## config.mk

```make
export PLATFORM = asap7
export DESIGN_NAME = pb_i2c_arbiter
export DESIGN_NICKNAME = d
export VERILOG_FILES = /design/src/rtl/pb_i2c_pkg.sv /design/src/rtl/pb_i2c_arb_pick.sv /design/src/rtl/pb_i2c_arbiter.sv
export SDC_FILE = /design/constraint.sdc
export NUM_CORES = 1
export LEC_CHECK = 0
export BUFFER_PORTS_ARGS = -buffer_cell BUFx2_ASAP7_75t_R
export CORE_MARGIN = 1
export CORE_UTILIZATION = 25
export CORNER = TC
export DETAILED_ROUTE_END_ITERATION = 10
export SYNTH_ARGS = -nofsm -noshare
export SYNTH_HDL_FRONTEND = slang
export SYNTH_SLANG_ARGS = --single-unit
export TNS_END_PERCENT = 30
```

## constraint.sdc

```tcl
# times in ps, capacitances in fF
create_clock -name clk -period 210 [get_ports clk]
set_input_delay 21 -clock clk [delete_from_list [all_inputs] [get_ports clk]]
set_output_delay 21 -clock clk [all_outputs]
set_load 1 [all_outputs]
```

## src/rtl/pb_i2c_pkg.sv

```systemverilog
`default_nettype none
// ============================================================================
// Module      : pb_i2c_pkg
// Description : Shared types and constants for the Power Board I2C arbiter.
// Revision    : 1.0 - initial release
// ============================================================================
package pb_i2c_pkg;

  localparam logic [3:0]  I2C_WR    = 4'd0;
  localparam logic [3:0]  I2C_RD    = 4'd1;
  localparam logic [3:0]  I2C_RD_RS = 4'd2;

  localparam logic        REQ_CAM   = 1'b0;
  localparam logic        REQ_HK    = 1'b1;

  localparam logic [15:0] ERR_WORD  = 16'hDEAD;

  typedef enum logic [2:0] {
    ST_IDLE       = 3'd0,
    ST_ISSUE      = 3'd1,
    ST_WAIT_START = 3'd2,
    ST_WAIT_DONE  = 3'd3,
    ST_RELEASE    = 3'd4,
    ST_TIMEOUT    = 3'd5
  } arb_state_t;

endpackage
`default_nettype wire

```

## src/rtl/pb_i2c_arb_pick.sv

```systemverilog
`default_nettype none
// ============================================================================
// Module      : pb_i2c_arb_pick
// Description : Two-way alternating-priority picker with hk lock masking.
// Revision    : 1.0 - initial release
// ============================================================================
module pb_i2c_arb_pick
  import pb_i2c_pkg::*;
(
  input  logic i_cam_pend,
  input  logic i_hk_req,
  input  logic i_lock_hk,
  input  logic i_last_grant,
  output logic o_valid,
  output logic o_winner
);

  logic w_hk_pend;

  assign w_hk_pend = i_hk_req & ~i_lock_hk;

  always_comb begin
    o_valid  = i_cam_pend | w_hk_pend;
    o_winner = REQ_CAM;
    if (i_cam_pend && w_hk_pend) begin
      o_winner = ~i_last_grant;
    end else if (w_hk_pend) begin
      o_winner = REQ_HK;
    end
  end

endmodule
`default_nettype wire

```

## src/rtl/pb_i2c_arbiter.sv

```systemverilog
`default_nettype none
// ============================================================================
// Module      : pb_i2c_arbiter
// Description : Shares the PB I2C engine between cam (req 0) and hk (req 1).
//               Optional engine watchdog: define PB_I2C_ARB_TIMEOUT_EN.
// Revision    : 1.0 - initial release
// ============================================================================
module pb_i2c_arbiter
  import pb_i2c_pkg::*;
#(
  parameter int TIMEOUT_CYCLES = 2_000_000,
  parameter int TO_CNT_W       = 21
) (
  input  logic        clk,
  input  logic        n_reset,
  input  logic        cam_start,
  input  logic [3:0]  cam_type,
  input  logic [31:0] cam_cmd,
  output logic        cam_status,
  output logic [15:0] cam_rd_data,
  input  logic        hk_start,
  input  logic [3:0]  hk_type,
  input  logic [31:0] hk_cmd,
  output logic        hk_status,
  output logic [15:0] hk_rd_data,
  input  logic        lock_hk,
  output logic        i2c_start,
  output logic [3:0]  i2c_type,
  output logic [31:0] i2c_cmd,
  input  logic        i2c_status,
  input  logic [15:0] i2c_rd_data,
  output logic [1:0]  arb_err
);

  if ((TO_CNT_W < 31) && ((1 << TO_CNT_W) <= TIMEOUT_CYCLES)) begin : g_cfg_check
    $error("pb_i2c_arbiter: TO_CNT_W too narrow for TIMEOUT_CYCLES");
  end

  arb_state_t       r_state,      w_state_nxt;
  logic             r_grant_id,   w_grant_id_nxt;
  logic             r_last_grant, w_last_grant_nxt;
  logic [1:0]       r_armed,      w_armed_nxt;
  logic [3:0]       r_type,       w_type_nxt;
  logic [31:0]      r_cmd,        w_cmd_nxt;
  logic             r_i2c_start,  w_i2c_start_nxt;
  logic [1:0]       r_status,     w_status_nxt;
  logic [1:0][15:0] r_rd_data,    w_rd_data_nxt;
  logic [1:0]       w_start;
  logic             w_pick_valid;
  logic             w_pick_winner;

`ifdef PB_I2C_ARB_TIMEOUT_EN
  logic [TO_CNT_W-1:0] r_to_cnt, w_to_cnt_nxt, w_to_cnt_inc;
  logic [1:0]          r_arb_err, w_arb_err_nxt;

  assign w_to_cnt_inc = r_to_cnt + 1'b1;
  assign arb_err      = r_arb_err;
`else
  assign arb_err      = 2'b00;
`endif

  assign w_start = {hk_start, cam_start};

  pb_i2c_arb_pick u_pick (
    .i_cam_pend   (cam_start & r_armed[REQ_CAM]),
    .i_hk_req     (hk_start & r_armed[REQ_HK]),
    .i_lock_hk    (lock_hk),
    .i_last_grant (r_last_grant),
    .o_valid      (w_pick_valid),
    .o_winner     (w_pick_winner)
  );

  always_comb begin
    w_state_nxt      = r_state;
    w_grant_id_nxt   = r_grant_id;
    w_last_grant_nxt = r_last_grant;
    w_armed_nxt      = r_armed;
    w_type_nxt       = r_type;
    w_cmd_nxt        = r_cmd;
    w_i2c_start_nxt  = r_i2c_start;
    w_status_nxt     = r_status;
    w_rd_data_nxt    = r_rd_data;

    // A low start re-arms; a held-high start cannot launch a second transaction.
    for (int i = 0; i < 2; i++) begin
      if (!w_start[i]) w_armed_nxt[i] = 1'b1;
    end

    case (r_state)
      ST_IDLE: begin
        if (w_pick_valid) begin
          w_grant_id_nxt             = w_pick_winner;
          w_last_grant_nxt           = w_pick_winner;
          w_armed_nxt[w_pick_winner] = 1'b0;
          w_type_nxt                 = (w_pick_winner == REQ_HK) ? hk_type : cam_type;
          w_cmd_nxt                  = (w_pick_winner == REQ_HK) ? hk_cmd  : cam_cmd;
          w_state_nxt                = ST_ISSUE;
        end
      end
      ST_ISSUE: begin
        w_i2c_start_nxt = 1'b1;
        w_state_nxt     = ST_WAIT_START;
      end
      ST_WAIT_START: begin
        if (i2c_status) begin
          w_i2c_start_nxt          = 1'b0;
          w_status_nxt[r_grant_id] = 1'b1;
          w_state_nxt              = ST_WAIT_DONE;
        end
      end
      ST_WAIT_DONE: begin
        if (!i2c_status) begin
          w_rd_data_nxt[r_grant_id] = i2c_rd_data;
          w_status_nxt[r_grant_id]  = 1'b0;
          w_state_nxt               = ST_RELEASE;
        end
      end
      ST_RELEASE: begin
        w_state_nxt = ST_IDLE;
      end
      ST_TIMEOUT: begin
        w_status_nxt[r_grant_id] = 1'b0;
        w_state_nxt              = ST_RELEASE;
      end
      default: begin
        w_state_nxt = ST_IDLE;
      end
    endcase

`ifdef PB_I2C_ARB_TIMEOUT_EN
    w_to_cnt_nxt  = r_to_cnt;
    w_arb_err_nxt = r_arb_err;
    if (r_state == ST_ISSUE) begin
      w_to_cnt_nxt = '0;
    end else if ((r_state == ST_WAIT_START) || (r_state == ST_WAIT_DONE)) begin
      w_to_cnt_nxt = w_to_cnt_inc;
      // Expiry overrides the normal handshake; status pulses for one cycle in ST_TIMEOUT.
      if (w_to_cnt_inc == TO_CNT_W'(TIMEOUT_CYCLES)) begin
        w_i2c_start_nxt           = 1'b0;
        w_arb_err_nxt[r_grant_id] = 1'b1;
        w_rd_data_nxt[r_grant_id] = ERR_WORD;
        w_status_nxt[r_grant_id]  = 1'b1;
        w_state_nxt               = ST_TIMEOUT;
      end
    end
`endif
  end

  always_ff @(posedge clk) begin
    if (!n_reset) begin
      r_state      <= ST_IDLE;
      r_grant_id   <= REQ_CAM;
      r_last_grant <= REQ_HK;
      r_armed      <= 2'b11;
      r_type       <= '0;
      r_cmd        <= '0;
      r_i2c_start  <= 1'b0;
      r_status     <= '0;
      r_rd_data    <= '0;
`ifdef PB_I2C_ARB_TIMEOUT_EN
      r_to_cnt     <= '0;
      r_arb_err    <= '0;
`endif
    end else begin
      r_state      <= w_state_nxt;
      r_grant_id   <= w_grant_id_nxt;
      r_last_grant <= w_last_grant_nxt;
      r_armed      <= w_armed_nxt;
      r_type       <= w_type_nxt;
      r_cmd        <= w_cmd_nxt;
      r_i2c_start  <= w_i2c_start_nxt;
      r_status     <= w_status_nxt;
      r_rd_data    <= w_rd_data_nxt;
`ifdef PB_I2C_ARB_TIMEOUT_EN
      r_to_cnt     <= w_to_cnt_nxt;
      r_arb_err    <= w_arb_err_nxt;
`endif
    end
  end

  assign i2c_start   = r_i2c_start;
  assign i2c_type    = r_type;
  assign i2c_cmd     = r_cmd;
  assign cam_status  = r_status[REQ_CAM];
  assign hk_status   = r_status[REQ_HK];
  assign cam_rd_data = r_rd_data[REQ_CAM];
  assign hk_rd_data  = r_rd_data[REQ_HK];

endmodule
`default_nettype wire
```

==> results of run 1 <==
cells by family after synthesis:
logic type	share of synthesized area, %
other	0.08112
AND/OR/NAND/NOR	15.90
buffers and inverters	14.87
flip-flops	42.18
AO/OA/AOI/OAI	26.37
XOR/XNOR	0.5949
how the worst max path moves through the flow:
stage	endpoint	startpoint	slack [ps]
after floorplan	cam_rd_data[5]	r_state[2]	-22
after global placement	i2c_cmd[5]	r_state[2]	-28
after detailed placement	i2c_cmd[6]	r_state[2]	-30
after CTS	hk_rd_data[9]	r_state[2]	-22
after global routing	hk_rd_data[7]	r_state[2]	-32
final	cam_rd_data[9]	r_state[2]	-28
routing by layer:
layer  GRT usage, %  part of all wire [%]  vias to the layer above
M7                0                     0                        -
M6                0                     0                        0
M5            2.256                   4.7                        0
M4            3.043                    12                       83
M3            11.55                    45                      396
M2            14.04                    38                     2522
M1                -                     -                     1947
metrics by stage:
step | area, µm² | hold WS, ps | setup TNS (ps) | power, mW | setup slack, ps
after floorplan | 54.43 | 30.46 | -751.3 | 0.7057 | -21.59
after global placement | 67.56 | 56.71 | -1523 | 0.7970 | -28.01
after detailed placement | 67.56 | 56.79 | -1636 | 0.7999 | -30.13
after CTS | 74.74 | 0.5781 | -1076 | 1.155 | -22.49
after global routing | 75.41 | 0.1036 | -1688 | 1.186 | -32.44
final | 75.41 | 4.958 | -1314 | 1.146 | -27.90
synthesized netlist by cell type, drive strengths merged:
library cell | n | area, µm²
AO32 | 73 | 8.515
AOI211 | 2 | 0.3499
OR2 | 2 | 0.2041
OR3 | 5 | 0.4374
AO21 | 5 | 0.4374
AND2 | 4 | 0.3499
AND4 | 2 | 0.2187
NOR3 | 1 | 0.1604
OAI21 | 3 | 0.3499
OR4 | 1 | 0.1166
NAND2 | 36 | 3.149
AND3 | 41 | 3.703
OA33 | 1 | 0.1458
OA211 | 35 | 4.082
BUF | 46 | 4.389
TIELO | 1 | 0.04374
AO31 | 1 | 0.2333
XOR2 | 2 | 0.3208
INV | 81 | 3.630
OA21 | 1 | 0.1021
OR5 | 2 | 0.2333
DFFHQN | 78 | 22.74
timing repair:
item                                   CTS  global route
gates resized for setup                 15             2
endpoints found under the hold margin   69             9
hold buffers                            55             6
setup buffers                            3             0
setup endpoints to repair               72            73
pin swaps                               14             8
gates cloned                             2             2
critical path, cell delays in order, from the launching register on:
cell and delay, ps:
DFFHQNx1_ASAP7_75t_R 73, INVx5_ASAP7_75t_R 13, OR5x1_ASAP7_75t_R 49, BUFx10_ASAP7_75t_R 34, NAND2x1_ASAP7_75t_R 19, OA211x2_ASAP7_75t_R 28
flip-flops by register name, indices dropped and copies added (netlist names), 2 cells and up:
| name | cells |
|---|---|
| cam_rd_data | 16 |
| hk_rd_data | 16 |
| i2c_cmd | 32 |
| i2c_type | 4 |
| r_armed | 2 |
| r_state | 3 |
| r_status | 2 |
power breakdown:
part | switching (mW) | internal (mW)
Combinational | 0.142 | 0.162
Sequential | 0.0145 | 0.494
Clock | 0.158 | 0.175
Total | 0.315 | 0.831
layout make-up:
type / count / area (µm²) / share of cell area, %
Multi-Input combinational cell: 217 / 23.40 / 31.03
Clock inverter: 3 / 0.2479 / 0.3287
Sequential cell: 78 / 22.74 / 30.16
Tie cell: 2 / 0.08748 / 0.1160
Tap cell: 108 / 3.149 / 4.176
Timing Repair Buffer: 253 / 20.31 / 26.93
Clock buffer: 13 / 1.837 / 2.436
Inverter: 81 / 3.630 / 4.814
==> impl_metrics.prom, run 1 <==
# TYPE chip_impl_metric gauge
chip_impl_info{name="status",value="finished, violations left"} 1
chip_impl_info{name="violations",value="negative setup slack"} 1
chip_impl_metric{name="fillerInstances",unit=""} 978
chip_impl_metric{name="number_of_global_route_vias_before_repair",unit=""} 4755
chip_impl_info{name="clock_tree.root_cell",value="BUFx4_ASAP7_75t_R"} 1
chip_impl_metric{name="maximum_fanout_along_the_worst_path",unit=""} 32
chip_impl_metric{name="synthesis.area",unit="µm²"} 53.92
chip_impl_metric{name="dp_cells",unit=""} 671
chip_impl_metric{name="drv_cap",unit=""} 0
chip_impl_metric{name="post_route_non_filler_standard_cell_count",unit=""} 755
chip_impl_metric{name="finClkSkew",unit="ps"} 3.956
chip_impl_metric{name="drt_wl_cell",unit="µm"} 1.974
chip_impl_metric{name="critPathRequiredTime",unit="ps"} 263
chip_impl_metric{name="synthesized_area_per_cell",unit="µm²"} 0.1275
chip_impl_metric{name="m4RoutedLength",unit="µm"} 179
chip_impl_metric{name="clk_transition_reported_paths",unit="ps"} 26
chip_impl_metric{name="dr.first_iter.drc_count",unit=""} 121
chip_impl_metric{name="count_of_cells_along_the_worst_hold_path",unit=""} 3
chip_impl_metric{name="die_y",unit="µm"} 16.69
chip_impl_metric{name="tightestPinTransition",unit="ps"} 80.87
chip_impl_metric{name="clock_sinks",unit=""} 78
chip_impl_metric{name="drcViolationCount",unit=""} 0
chip_impl_info{name="most-common-layout-cells",value="BUFx2_ASAP7_75t_R (226), INVx1_ASAP7_75t_R (78), DFFHQNx1_ASAP7_75t_R (78)"} 1
chip_impl_info{name="rsz_0062_raised_after_global_routing",value="true"} 1
chip_impl_metric{name="grt_usage",unit="%"} 6.273
chip_impl_metric{name="synth_warnings",unit=""} 1
chip_impl_metric{name="antenna_cells",unit=""} 0
chip_impl_metric{name="clock_latency",unit="ps"} 64
chip_impl_metric{name="place_hpwl",unit="mm"} 1.032
chip_impl_metric{name="cts_max_path_buffers",unit=""} 2
chip_impl_info{name="setup.worst_path.start_class",value="flip-flop"} 1
chip_impl_metric{name="power-per-cell-area",unit="nW/µm²"} 15200
chip_impl_info{name="hold_path.startpoint",value="i2c_rd_data[13]"} 1
chip_impl_metric{name="number_of_cells_traversed_by_the_worst_register_to_register_path",unit=""} 5
chip_impl_metric{name="timing.final.setup_violations",unit=""} 70
chip_impl_metric{name="setup_ws",unit="ps"} -27.90
chip_impl_info{name="regToRegStartpoint",value="r_state[2]"} 1
chip_impl_metric{name="drt_first_pass_iters",unit=""} 4
chip_impl_metric{name="timing_max_transition_violations_final",unit=""} 0
chip_impl_metric{name="tritoncts.num_buffers",unit=""} 9
chip_impl_metric{name="post_route_cells_drive_above_1_share",unit="%"} 50.23
chip_impl_metric{name="final_net_count",unit=""} 736
chip_impl_metric{name="fin_crit",unit="ps"} 237.9
chip_impl_metric{name="timing.final.crit_share",unit="%"} 113.3
chip_impl_metric{name="floorplan.die_area",unit="µm²"} 278.4
chip_impl_metric{name="critical_path_arrival",unit="ps"} 290
chip_impl_info{name="final_common_cell",value="BUFx2_ASAP7_75t_R"} 1
chip_impl_metric{name="fmaxAchievable",unit="GHz"} 4.204
chip_impl_metric{name="hold_violations",unit=""} 0
chip_impl_metric{name="grt_max_degree",unit=""} 42
chip_impl_metric{name="register_area_share_after_synthesis",unit="%"} 42.18
chip_impl_metric{name="numPortBuffers",unit=""} 164
chip_impl_metric{name="fin_util",unit="%"} 35.34
chip_impl_metric{name="grt_pass1_wl",unit="mm"} 2.291
chip_impl_metric{name="m3_wirelength",unit="µm"} 669
chip_impl_metric{name="wirelength",unit="mm"} 1.490
chip_impl_metric{name="cts.htree.levels",unit=""} 3
chip_impl_metric{name="leakage_power_figure",unit="nW"} 71.30
chip_impl_metric{name="postSynthCellCount",unit=""} 423
chip_impl_metric{name="relSlewSlack",unit="%"} 74.73
chip_impl_metric{name="worst_vdd_drop",unit="mV"} 4.094
chip_impl_info{name="reg2reg_capture_point",value="cam_rd_data[9]"} 1
chip_impl_metric{name="row_count",unit=""} 54
chip_impl_metric{name="overall_overflow_remaining_after_global_route",unit=""} 0
chip_impl_metric{name="die_width",unit="µm"} 16.69
chip_impl_metric{name="detail_route.vias_per_cell",unit=""} 6.554
chip_impl_info{name="crit_path_capture_type",value="flip-flop"} 1
chip_impl_metric{name="core",unit="µm²"} 213.4
chip_impl_info{name="hold_path.class",value="primary input to flip-flop"} 1
chip_impl_metric{name="reg2reg_setup_slack",unit="ps"} -28
chip_impl_metric{name="route.antenna.remaining_nets",unit=""} 0
chip_impl_info{name="crit_type",value="flip-flop to flip-flop"} 1
chip_impl_info{name="cts_tree",value="done"} 1
chip_impl_metric{name="floorplan.initialDensity",unit="%"} 25.27
chip_impl_metric{name="post_synth_num_cell_types",unit=""} 30
chip_impl_metric{name="io-pin-count",unit=""} 167
chip_impl_metric{name="synth_seq_cells",unit=""} 78
chip_impl_metric{name="vias",unit=""} 4948
chip_impl_metric{name="finalWeightedCongestion",unit=""} 0.5452
chip_impl_info{name="worst_hold_path.endpoint",value="cam_rd_data[13]"} 1
chip_impl_metric{name="wl_m2",unit="µm"} 571
chip_impl_metric{name="area_delta_synth_final",unit="%"} 39.86
No activity file was read; power rests on OpenSTA's default activity.
==> run 2, diff against run 1 <==
--- a/config.mk
+++ b/config.mk
@@ -9,7 +9,9 @@
 export CORE_MARGIN = 1
 export CORE_UTILIZATION = 25
 export CORNER = TC
+export CTS_CLUSTER_SIZE = 24
 export DETAILED_ROUTE_END_ITERATION = 10
+export SKIP_CTS_REPAIR_TIMING = 1
 export SYNTH_ARGS = -nofsm -noshare
 export SYNTH_HDL_FRONTEND = slang
 export SYNTH_SLANG_ARGS = --single-unit
==> impl_metrics.prom, run 2 (synthesis results as in run 1) <==
# TYPE chip_impl_metric gauge
chip_impl_info{name="status",value="finished, violations left"} 1
chip_impl_info{name="violations",value="negative setup slack"} 1
chip_impl_metric{name="die_width",unit="µm"} 16.69
chip_impl_metric{name="cts_max_path_buffers",unit=""} 2
chip_impl_metric{name="post_route_non_filler_standard_cell_count",unit=""} 751
chip_impl_metric{name="number_of_cells_traversed_by_the_worst_register_to_register_path",unit=""} 5
chip_impl_metric{name="finalWeightedCongestion",unit=""} 0.5452
chip_impl_metric{name="critical_path_arrival",unit="ps"} 294
chip_impl_metric{name="multi_input_gate_area_in_the_final_layout",unit="µm²"} 23.40
chip_impl_metric{name="overall_overflow_remaining_after_global_route",unit=""} 0
chip_impl_info{name="setup.worst_path.start_class",value="flip-flop"} 1
chip_impl_info{name="critPathTopFamily",value="flip-flops"} 1
chip_impl_metric{name="drcViolationCount",unit=""} 0
chip_impl_metric{name="sequential_cell_area",unit="µm²"} 22.74
chip_impl_metric{name="reg2reg_setup_slack",unit="ps"} -31
chip_impl_metric{name="hold_violations",unit=""} 0
chip_impl_metric{name="maximum_fanout_along_the_worst_path",unit=""} 32
chip_impl_metric{name="final_net_count",unit=""} 732
chip_impl_metric{name="fin_util",unit="%"} 35.04
chip_impl_metric{name="fin_setup_tns",unit="ps"} -1524
chip_impl_info{name="worst_setup_path_startpoint",value="r_state[2]"} 1
chip_impl_metric{name="place_hpwl",unit="mm"} 1.032
chip_impl_info{name="cpMaxStageDelayCell",value="DFFHQNx1_ASAP7_75t_R"} 1
chip_impl_metric{name="post_route_cells_drive_above_1_share",unit="%"} 50.08
chip_impl_metric{name="area_delta_synth_final",unit="%"} 38.67
chip_impl_metric{name="dr.first_iter.drc_count",unit=""} 147
chip_impl_metric{name="worst_vdd_drop",unit="mV"} 4.070
chip_impl_metric{name="relSlewSlack",unit="%"} 73.40
chip_impl_metric{name="floorplan.die_area",unit="µm²"} 278.4
chip_impl_info{name="crit_path_capture_type",value="flip-flop"} 1
chip_impl_info{name="crit_type",value="flip-flop to flip-flop"} 1
chip_impl_metric{name="setup_ws",unit="ps"} -31.39
chip_impl_metric{name="grt_pass1_wl",unit="mm"} 2.157
chip_impl_metric{name="antenna_cells",unit=""} 0
chip_impl_metric{name="route.antenna.remaining_nets",unit=""} 0
chip_impl_info{name="rsz_0062_raised_after_global_routing",value="true"} 1
chip_impl_metric{name="timing.final.setup_violations",unit=""} 70
chip_impl_metric{name="clock_sinks",unit=""} 78
chip_impl_metric{name="count_of_cells_along_the_worst_hold_path",unit=""} 3
chip_impl_metric{name="place_ws",unit="ps"} -30.13
chip_impl_metric{name="total_power",unit="mW"} 1.135
chip_impl_metric{name="die_y",unit="µm"} 16.69
chip_impl_info{name="hold_path.class",value="primary input to flip-flop"} 1
chip_impl_info{name="critPathCapture",value="cam_rd_data[9]"} 1
chip_impl_metric{name="finClkSkew",unit="ps"} 3.923
chip_impl_metric{name="worst-path-buf-inv",unit=""} 2
chip_impl_metric{name="io-pin-count",unit=""} 167
chip_impl_metric{name="fillerInstances",unit=""} 981
chip_impl_metric{name="wirelength",unit="mm"} 1.464
chip_impl_metric{name="hold_ws",unit="ps"} 5.033
chip_impl_metric{name="timing.final.crit_share",unit="%"} 114.9
chip_impl_metric{name="clock_latency",unit="ps"} 64
chip_impl_metric{name="grt_max_degree",unit=""} 42
chip_impl_metric{name="core",unit="µm²"} 213.4
chip_impl_metric{name="vias",unit=""} 4970
chip_impl_metric{name="cts.htree.levels",unit=""} 3
chip_impl_info{name="most-common-layout-cells",value="BUFx2_ASAP7_75t_R (226), INVx1_ASAP7_75t_R (78), DFFHQNx1_ASAP7_75t_R (78)"} 1
chip_impl_metric{name="row_count",unit=""} 54
chip_impl_info{name="reg2reg_capture_point",value="cam_rd_data[9]"} 1
chip_impl_metric{name="number_of_global_route_vias_before_repair",unit=""} 4429
chip_impl_metric{name="fmaxAchievable",unit="GHz"} 4.143
chip_impl_metric{name="drt_first_pass_iters",unit=""} 4
chip_impl_info{name="clock_tree.root_cell",value="BUFx4_ASAP7_75t_R"} 1
chip_impl_metric{name="tritoncts.num_buffers",unit=""} 9
chip_impl_info{name="series_of_cell_instances_along_the_critical_path",value="INVx5, OR5x1, BUFx10, NAND2x1, OA211x2"} 1
chip_impl_metric{name="dp_cells",unit=""} 671
chip_impl_metric{name="timing.critical_path.depth",unit=""} 5
chip_impl_metric{name="clk_transition_reported_paths",unit="ps"} 26
chip_impl_metric{name="power-per-cell-area",unit="nW/µm²"} 15180
chip_impl_metric{name="largest_register_ffs",unit=""} 32
chip_impl_metric{name="timing_max_transition_violations_final",unit=""} 0
chip_impl_metric{name="layout.cell_area.non_filler",unit="µm²"} 74.77
chip_impl_metric{name="drv_cap",unit=""} 0
chip_impl_metric{name="dpl_cell_area",unit="µm²"} 67.56
chip_impl_metric{name="drt_wl_cell",unit="µm"} 1.949
chip_impl_metric{name="leakage_power_figure",unit="nW"} 70.05
chip_impl_metric{name="critPathRequiredTime",unit="ps"} 262
chip_impl_metric{name="floorplan.initialDensity",unit="%"} 25.27
chip_impl_metric{name="tightestPinTransition",unit="ps"} 85.13
chip_impl_metric{name="cp_slowest_stage_delay",unit="ps"} 73
chip_impl_info{name="regToRegStartpoint",value="r_state[2]"} 1
chip_impl_metric{name="fin_crit",unit="ps"} 241.4
chip_impl_metric{name="grt_usage",unit="%"} 5.919
chip_impl_info{name="final_common_cell",value="BUFx2_ASAP7_75t_R"} 1
chip_impl_info{name="cts_tree",value="done"} 1
chip_impl_metric{name="numPortBuffers",unit=""} 164
chip_impl_metric{name="detail_route.vias_per_cell",unit=""} 6.618
## run 2: layer usage
layer	vias to the layer above	share of wire (%)	GRT usage (%)	wire length (µm)
M5	0	4.6	2.068	67
M4	87	13	3.071	186
M2	2516	38	13.36	557
M6	0	0	0	0
M3	428	45	10.69	653
M7	-	0	0	0
M1	1939	-	-	-
## run 2: layout make-up
class	count	share of cell area, %
Multi-Input combinational cell	217	31.30
Tie cell	2	0.1170
Tap cell	108	4.212
Clock buffer	13	2.457
Clock inverter	3	0.3315
Inverter	81	4.856
Sequential cell	78	30.42
Timing Repair Buffer	249	26.31
## run 2: how the worst min path moves through the flow
stage / start / endpoint / slack, ps
global route: i2c_rd_data[5] / hk_rd_data[5] / -0.1
global placement: n_reset / r_armed[1] / 57
CTS: i2c_rd_data[1] / hk_rd_data[1] / -17
finish: i2c_rd_data[9] / cam_rd_data[9] / 5
floorplan: n_reset / r_status[0] / 30
detailed placement: n_reset / r_armed[1] / 57
## run 2: power breakdown
| group | leakage [nW] | switching, mW | internal [mW] |
|---|---|---|---|
| sequential | 17.3 | 0.0146 | 0.494 |
| clock | 2.75 | 0.157 | 0.175 |
| combinational | 50.0 | 0.139 | 0.155 |
## run 2: tightest hold or removal path, stage by stage
cell and delay [ps]:
BUFx2_ASAP7_75t_R 15, BUFx2_ASAP7_75t_R 18, OA211x2_ASAP7_75t_R 30
==> run 3, diff against run 2 <==
--- a/config.mk
+++ b/config.mk
@@ -6,6 +6,7 @@
 export NUM_CORES = 1
 export LEC_CHECK = 0
 export BUFFER_PORTS_ARGS = -buffer_cell BUFx2_ASAP7_75t_R
+export CORE_ASPECT_RATIO = 2
 export CORE_MARGIN = 1
 export CORE_UTILIZATION = 25
 export CORNER = TC
==> impl_metrics.prom, run 3 (synthesis results as in run 1) <==
# TYPE chip_impl_metric gauge
chip_impl_metric{name="cts.htree.levels",unit=""} 3
chip_impl_info{name="final_common_cell",value="BUFx2_ASAP7_75t_R"} 1
chip_impl_metric{name="grt_usage",unit="%"} 6.163
chip_impl_metric{name="floorplan.die_area",unit="µm²"} 282.0
chip_impl_metric{name="fin_crit",unit="ps"} 241.3
chip_impl_metric{name="maximum_fanout_along_the_worst_path",unit=""} 32
chip_impl_metric{name="finalWeightedCongestion",unit=""} 0.5372
chip_impl_info{name="violations",value="negative setup slack"} 1
chip_impl_metric{name="core",unit="µm²"} 211.6
chip_impl_metric{name="power-per-cell-area",unit="nW/µm²"} 14860
chip_impl_metric{name="place_hpwl",unit="mm"} 1.134
chip_impl_info{name="status",value="finished, violations left"} 1
chip_impl_metric{name="die_y",unit="µm"} 22.77
chip_impl_metric{name="area_delta_synth_final",unit="%"} 40.24
chip_impl_metric{name="grtUsagem3",unit="%"} 12.81
chip_impl_metric{name="final_net_count",unit=""} 733
chip_impl_metric{name="setup_ws",unit="ps"} -31.27
chip_impl_metric{name="post_route_non_filler_standard_cell_count",unit=""} 796
chip_impl_info{name="crit_type",value="flip-flop to flip-flop"} 1
chip_impl_metric{name="critPathRequiredTime",unit="ps"} 263
chip_impl_metric{name="fmaxAchievable",unit="GHz"} 4.145
chip_impl_info{name="hold_path.class",value="primary input to flip-flop"} 1
chip_impl_metric{name="vias",unit=""} 4939
chip_impl_info{name="crit_path_capture_type",value="flip-flop"} 1
chip_impl_metric{name="leakage_power_figure",unit="nW"} 68.81
chip_impl_info{name="cts_tree",value="done"} 1
chip_impl_metric{name="drt_wl_cell",unit="µm"} 1.851
chip_impl_metric{name="wirelength",unit="mm"} 1.473
chip_impl_info{name="rsz_0062_raised_after_global_routing",value="true"} 1
chip_impl_metric{name="gr-usage-m4",unit="%"} 3.735
chip_impl_metric{name="drcViolationCount",unit=""} 0
chip_impl_info{name="setup.worst_path.start_class",value="flip-flop"} 1
chip_impl_metric{name="post_route_cells_drive_above_1_share",unit="%"} 50.16
chip_impl_metric{name="route.antenna.remaining_nets",unit=""} 0
chip_impl_metric{name="number_of_cells_traversed_by_the_worst_register_to_register_path",unit=""} 5
chip_impl_metric{name="tritoncts.num_buffers",unit=""} 9
chip_impl_metric{name="largest_register_ffs",unit=""} 32
chip_impl_metric{name="clock_sinks",unit=""} 78
chip_impl_metric{name="timing.final.setup_violations",unit=""} 73
chip_impl_metric{name="hold_violations",unit=""} 0
chip_impl_metric{name="multi_input_gate_area_in_the_final_layout",unit="µm²"} 23.40
chip_impl_metric{name="fin_util",unit="%"} 35.73
chip_impl_metric{name="worst_vdd_drop",unit="mV"} 3.877
chip_impl_metric{name="dp_cells",unit=""} 720
chip_impl_metric{name="m4RoutedLength",unit="µm"} 187
chip_impl_metric{name="total_power",unit="mW"} 1.124
chip_impl_metric{name="clock_latency",unit="ps"} 65
chip_impl_metric{name="io-pin-count",unit=""} 167
chip_impl_metric{name="numPortBuffers",unit=""} 164
chip_impl_metric{name="finClkSkew",unit="ps"} 4.041
chip_impl_info{name="most-common-layout-cells",value="BUFx2_ASAP7_75t_R (224), INVx1_ASAP7_75t_R (78), DFFHQNx1_ASAP7_75t_R (78)"} 1
chip_impl_metric{name="drt_first_pass_iters",unit=""} 4
chip_impl_metric{name="relSlewSlack",unit="%"} 76.18
chip_impl_metric{name="antenna_cells",unit=""} 0
chip_impl_metric{name="fillerInstances",unit=""} 1025
chip_impl_metric{name="dr.first_iter.drc_count",unit=""} 133
chip_impl_metric{name="timing_max_transition_violations_final",unit=""} 0
chip_impl_info{name="most_heavily_used_metal_layer_in_global_routing",value="M3"} 1
chip_impl_metric{name="tightestPinTransition",unit="ps"} 76.24
chip_impl_metric{name="sequential_cell_area",unit="µm²"} 22.74
chip_impl_metric{name="row_count",unit=""} 76
chip_impl_metric{name="wl_m2",unit="µm"} 474
chip_impl_metric{name="m3_wirelength",unit="µm"} 732
chip_impl_metric{name="count_of_cells_along_the_worst_hold_path",unit=""} 3
chip_impl_metric{name="timing.final.crit_share",unit="%"} 114.9
chip_impl_metric{name="cts_max_path_buffers",unit=""} 2
chip_impl_metric{name="global_route.usage.m2",unit="%"} 10.95
chip_impl_metric{name="number_of_global_route_vias_before_repair",unit=""} 4658
chip_impl_info{name="clock_tree.root_cell",value="BUFx4_ASAP7_75t_R"} 1
chip_impl_metric{name="detail_route.vias_per_cell",unit=""} 6.205
chip_impl_metric{name="floorplan.initialDensity",unit="%"} 25.48
chip_impl_metric{name="grt_pass1_wl",unit="mm"} 2.238
chip_impl_metric{name="clk_transition_reported_paths",unit="ps"} 26
chip_impl_metric{name="grt_max_degree",unit=""} 54
chip_impl_metric{name="overall_overflow_remaining_after_global_route",unit=""} 0
chip_impl_metric{name="drv_cap",unit=""} 0
chip_impl_metric{name="die_width",unit="µm"} 12.38
chip_impl_metric{name="critical_path_arrival",unit="ps"} 294
run 3: worst max-delay path: stages, from the launching register on:
cell	delay [ps]
DFFHQNx1_ASAP7_75t_R	70
INVx5_ASAP7_75t_R	12
OR5x1_ASAP7_75t_R	50
BUFx10_ASAP7_75t_R	32
NAND2x1_ASAP7_75t_R	19
OA211x2_ASAP7_75t_R	29
run 3: routing by layer:
metal | up-vias | share of wire, %
M6 | 0 | 0
M1 | 1941 | -
M2 | 2554 | 32
M4 | 80 | 13
M3 | 364 | 50
M7 | - | 0
M5 | 0 | 5.3
run 3: power by group:
part | total [mW] | switching, mW | internal, mW
Clock | 0.323 | 0.169 | 0.154
Sequential | 0.508 | 0.0138 | 0.494
Combinational | 0.293 | 0.140 | 0.153
run 3: path summary, 6_finish.rpt:
| check | from | to | slack [ps] |
|---|---|---|---|
| setup / recovery | r_state[2] | cam_rd_data[5] | -31 |
| hold / removal | i2c_rd_data[14] | hk_rd_data[14] | 4 |
| setup reg to reg | r_state[2] | cam_rd_data[5] | -31 |
| hold reg to reg | r_status[0] | r_status[0] | 59 |
run 3: layout make-up:
cell class / instances / share of cell area (%)
Clock buffer: 12 / 2.102
Clock inverter: 4 / 0.5592
Inverter: 81 / 4.801
Multi-Input combinational cell: 217 / 30.95
Sequential cell: 78 / 30.08
Tap cell: 152 / 5.862
Tie cell: 2 / 0.1157
Timing Repair Buffer: 250 / 25.53
run 3: through the flow:
step	area (µm²)	hold WS [ps]	setup slack, ps	TNS (ps)
2_1_floorplan	54.43	30.46	-21.59	-751.3
3_3_place_gp	69.05	56.85	-21.47	-1363
3_5_place_dp	69.05	58.18	-25.63	-1478
4_1_cts	71.06	-18.34	-24.58	-1417
5_1_grt	75.61	-0.04475	-34.13	-1875
6_report	75.61	3.924	-31.27	-1527
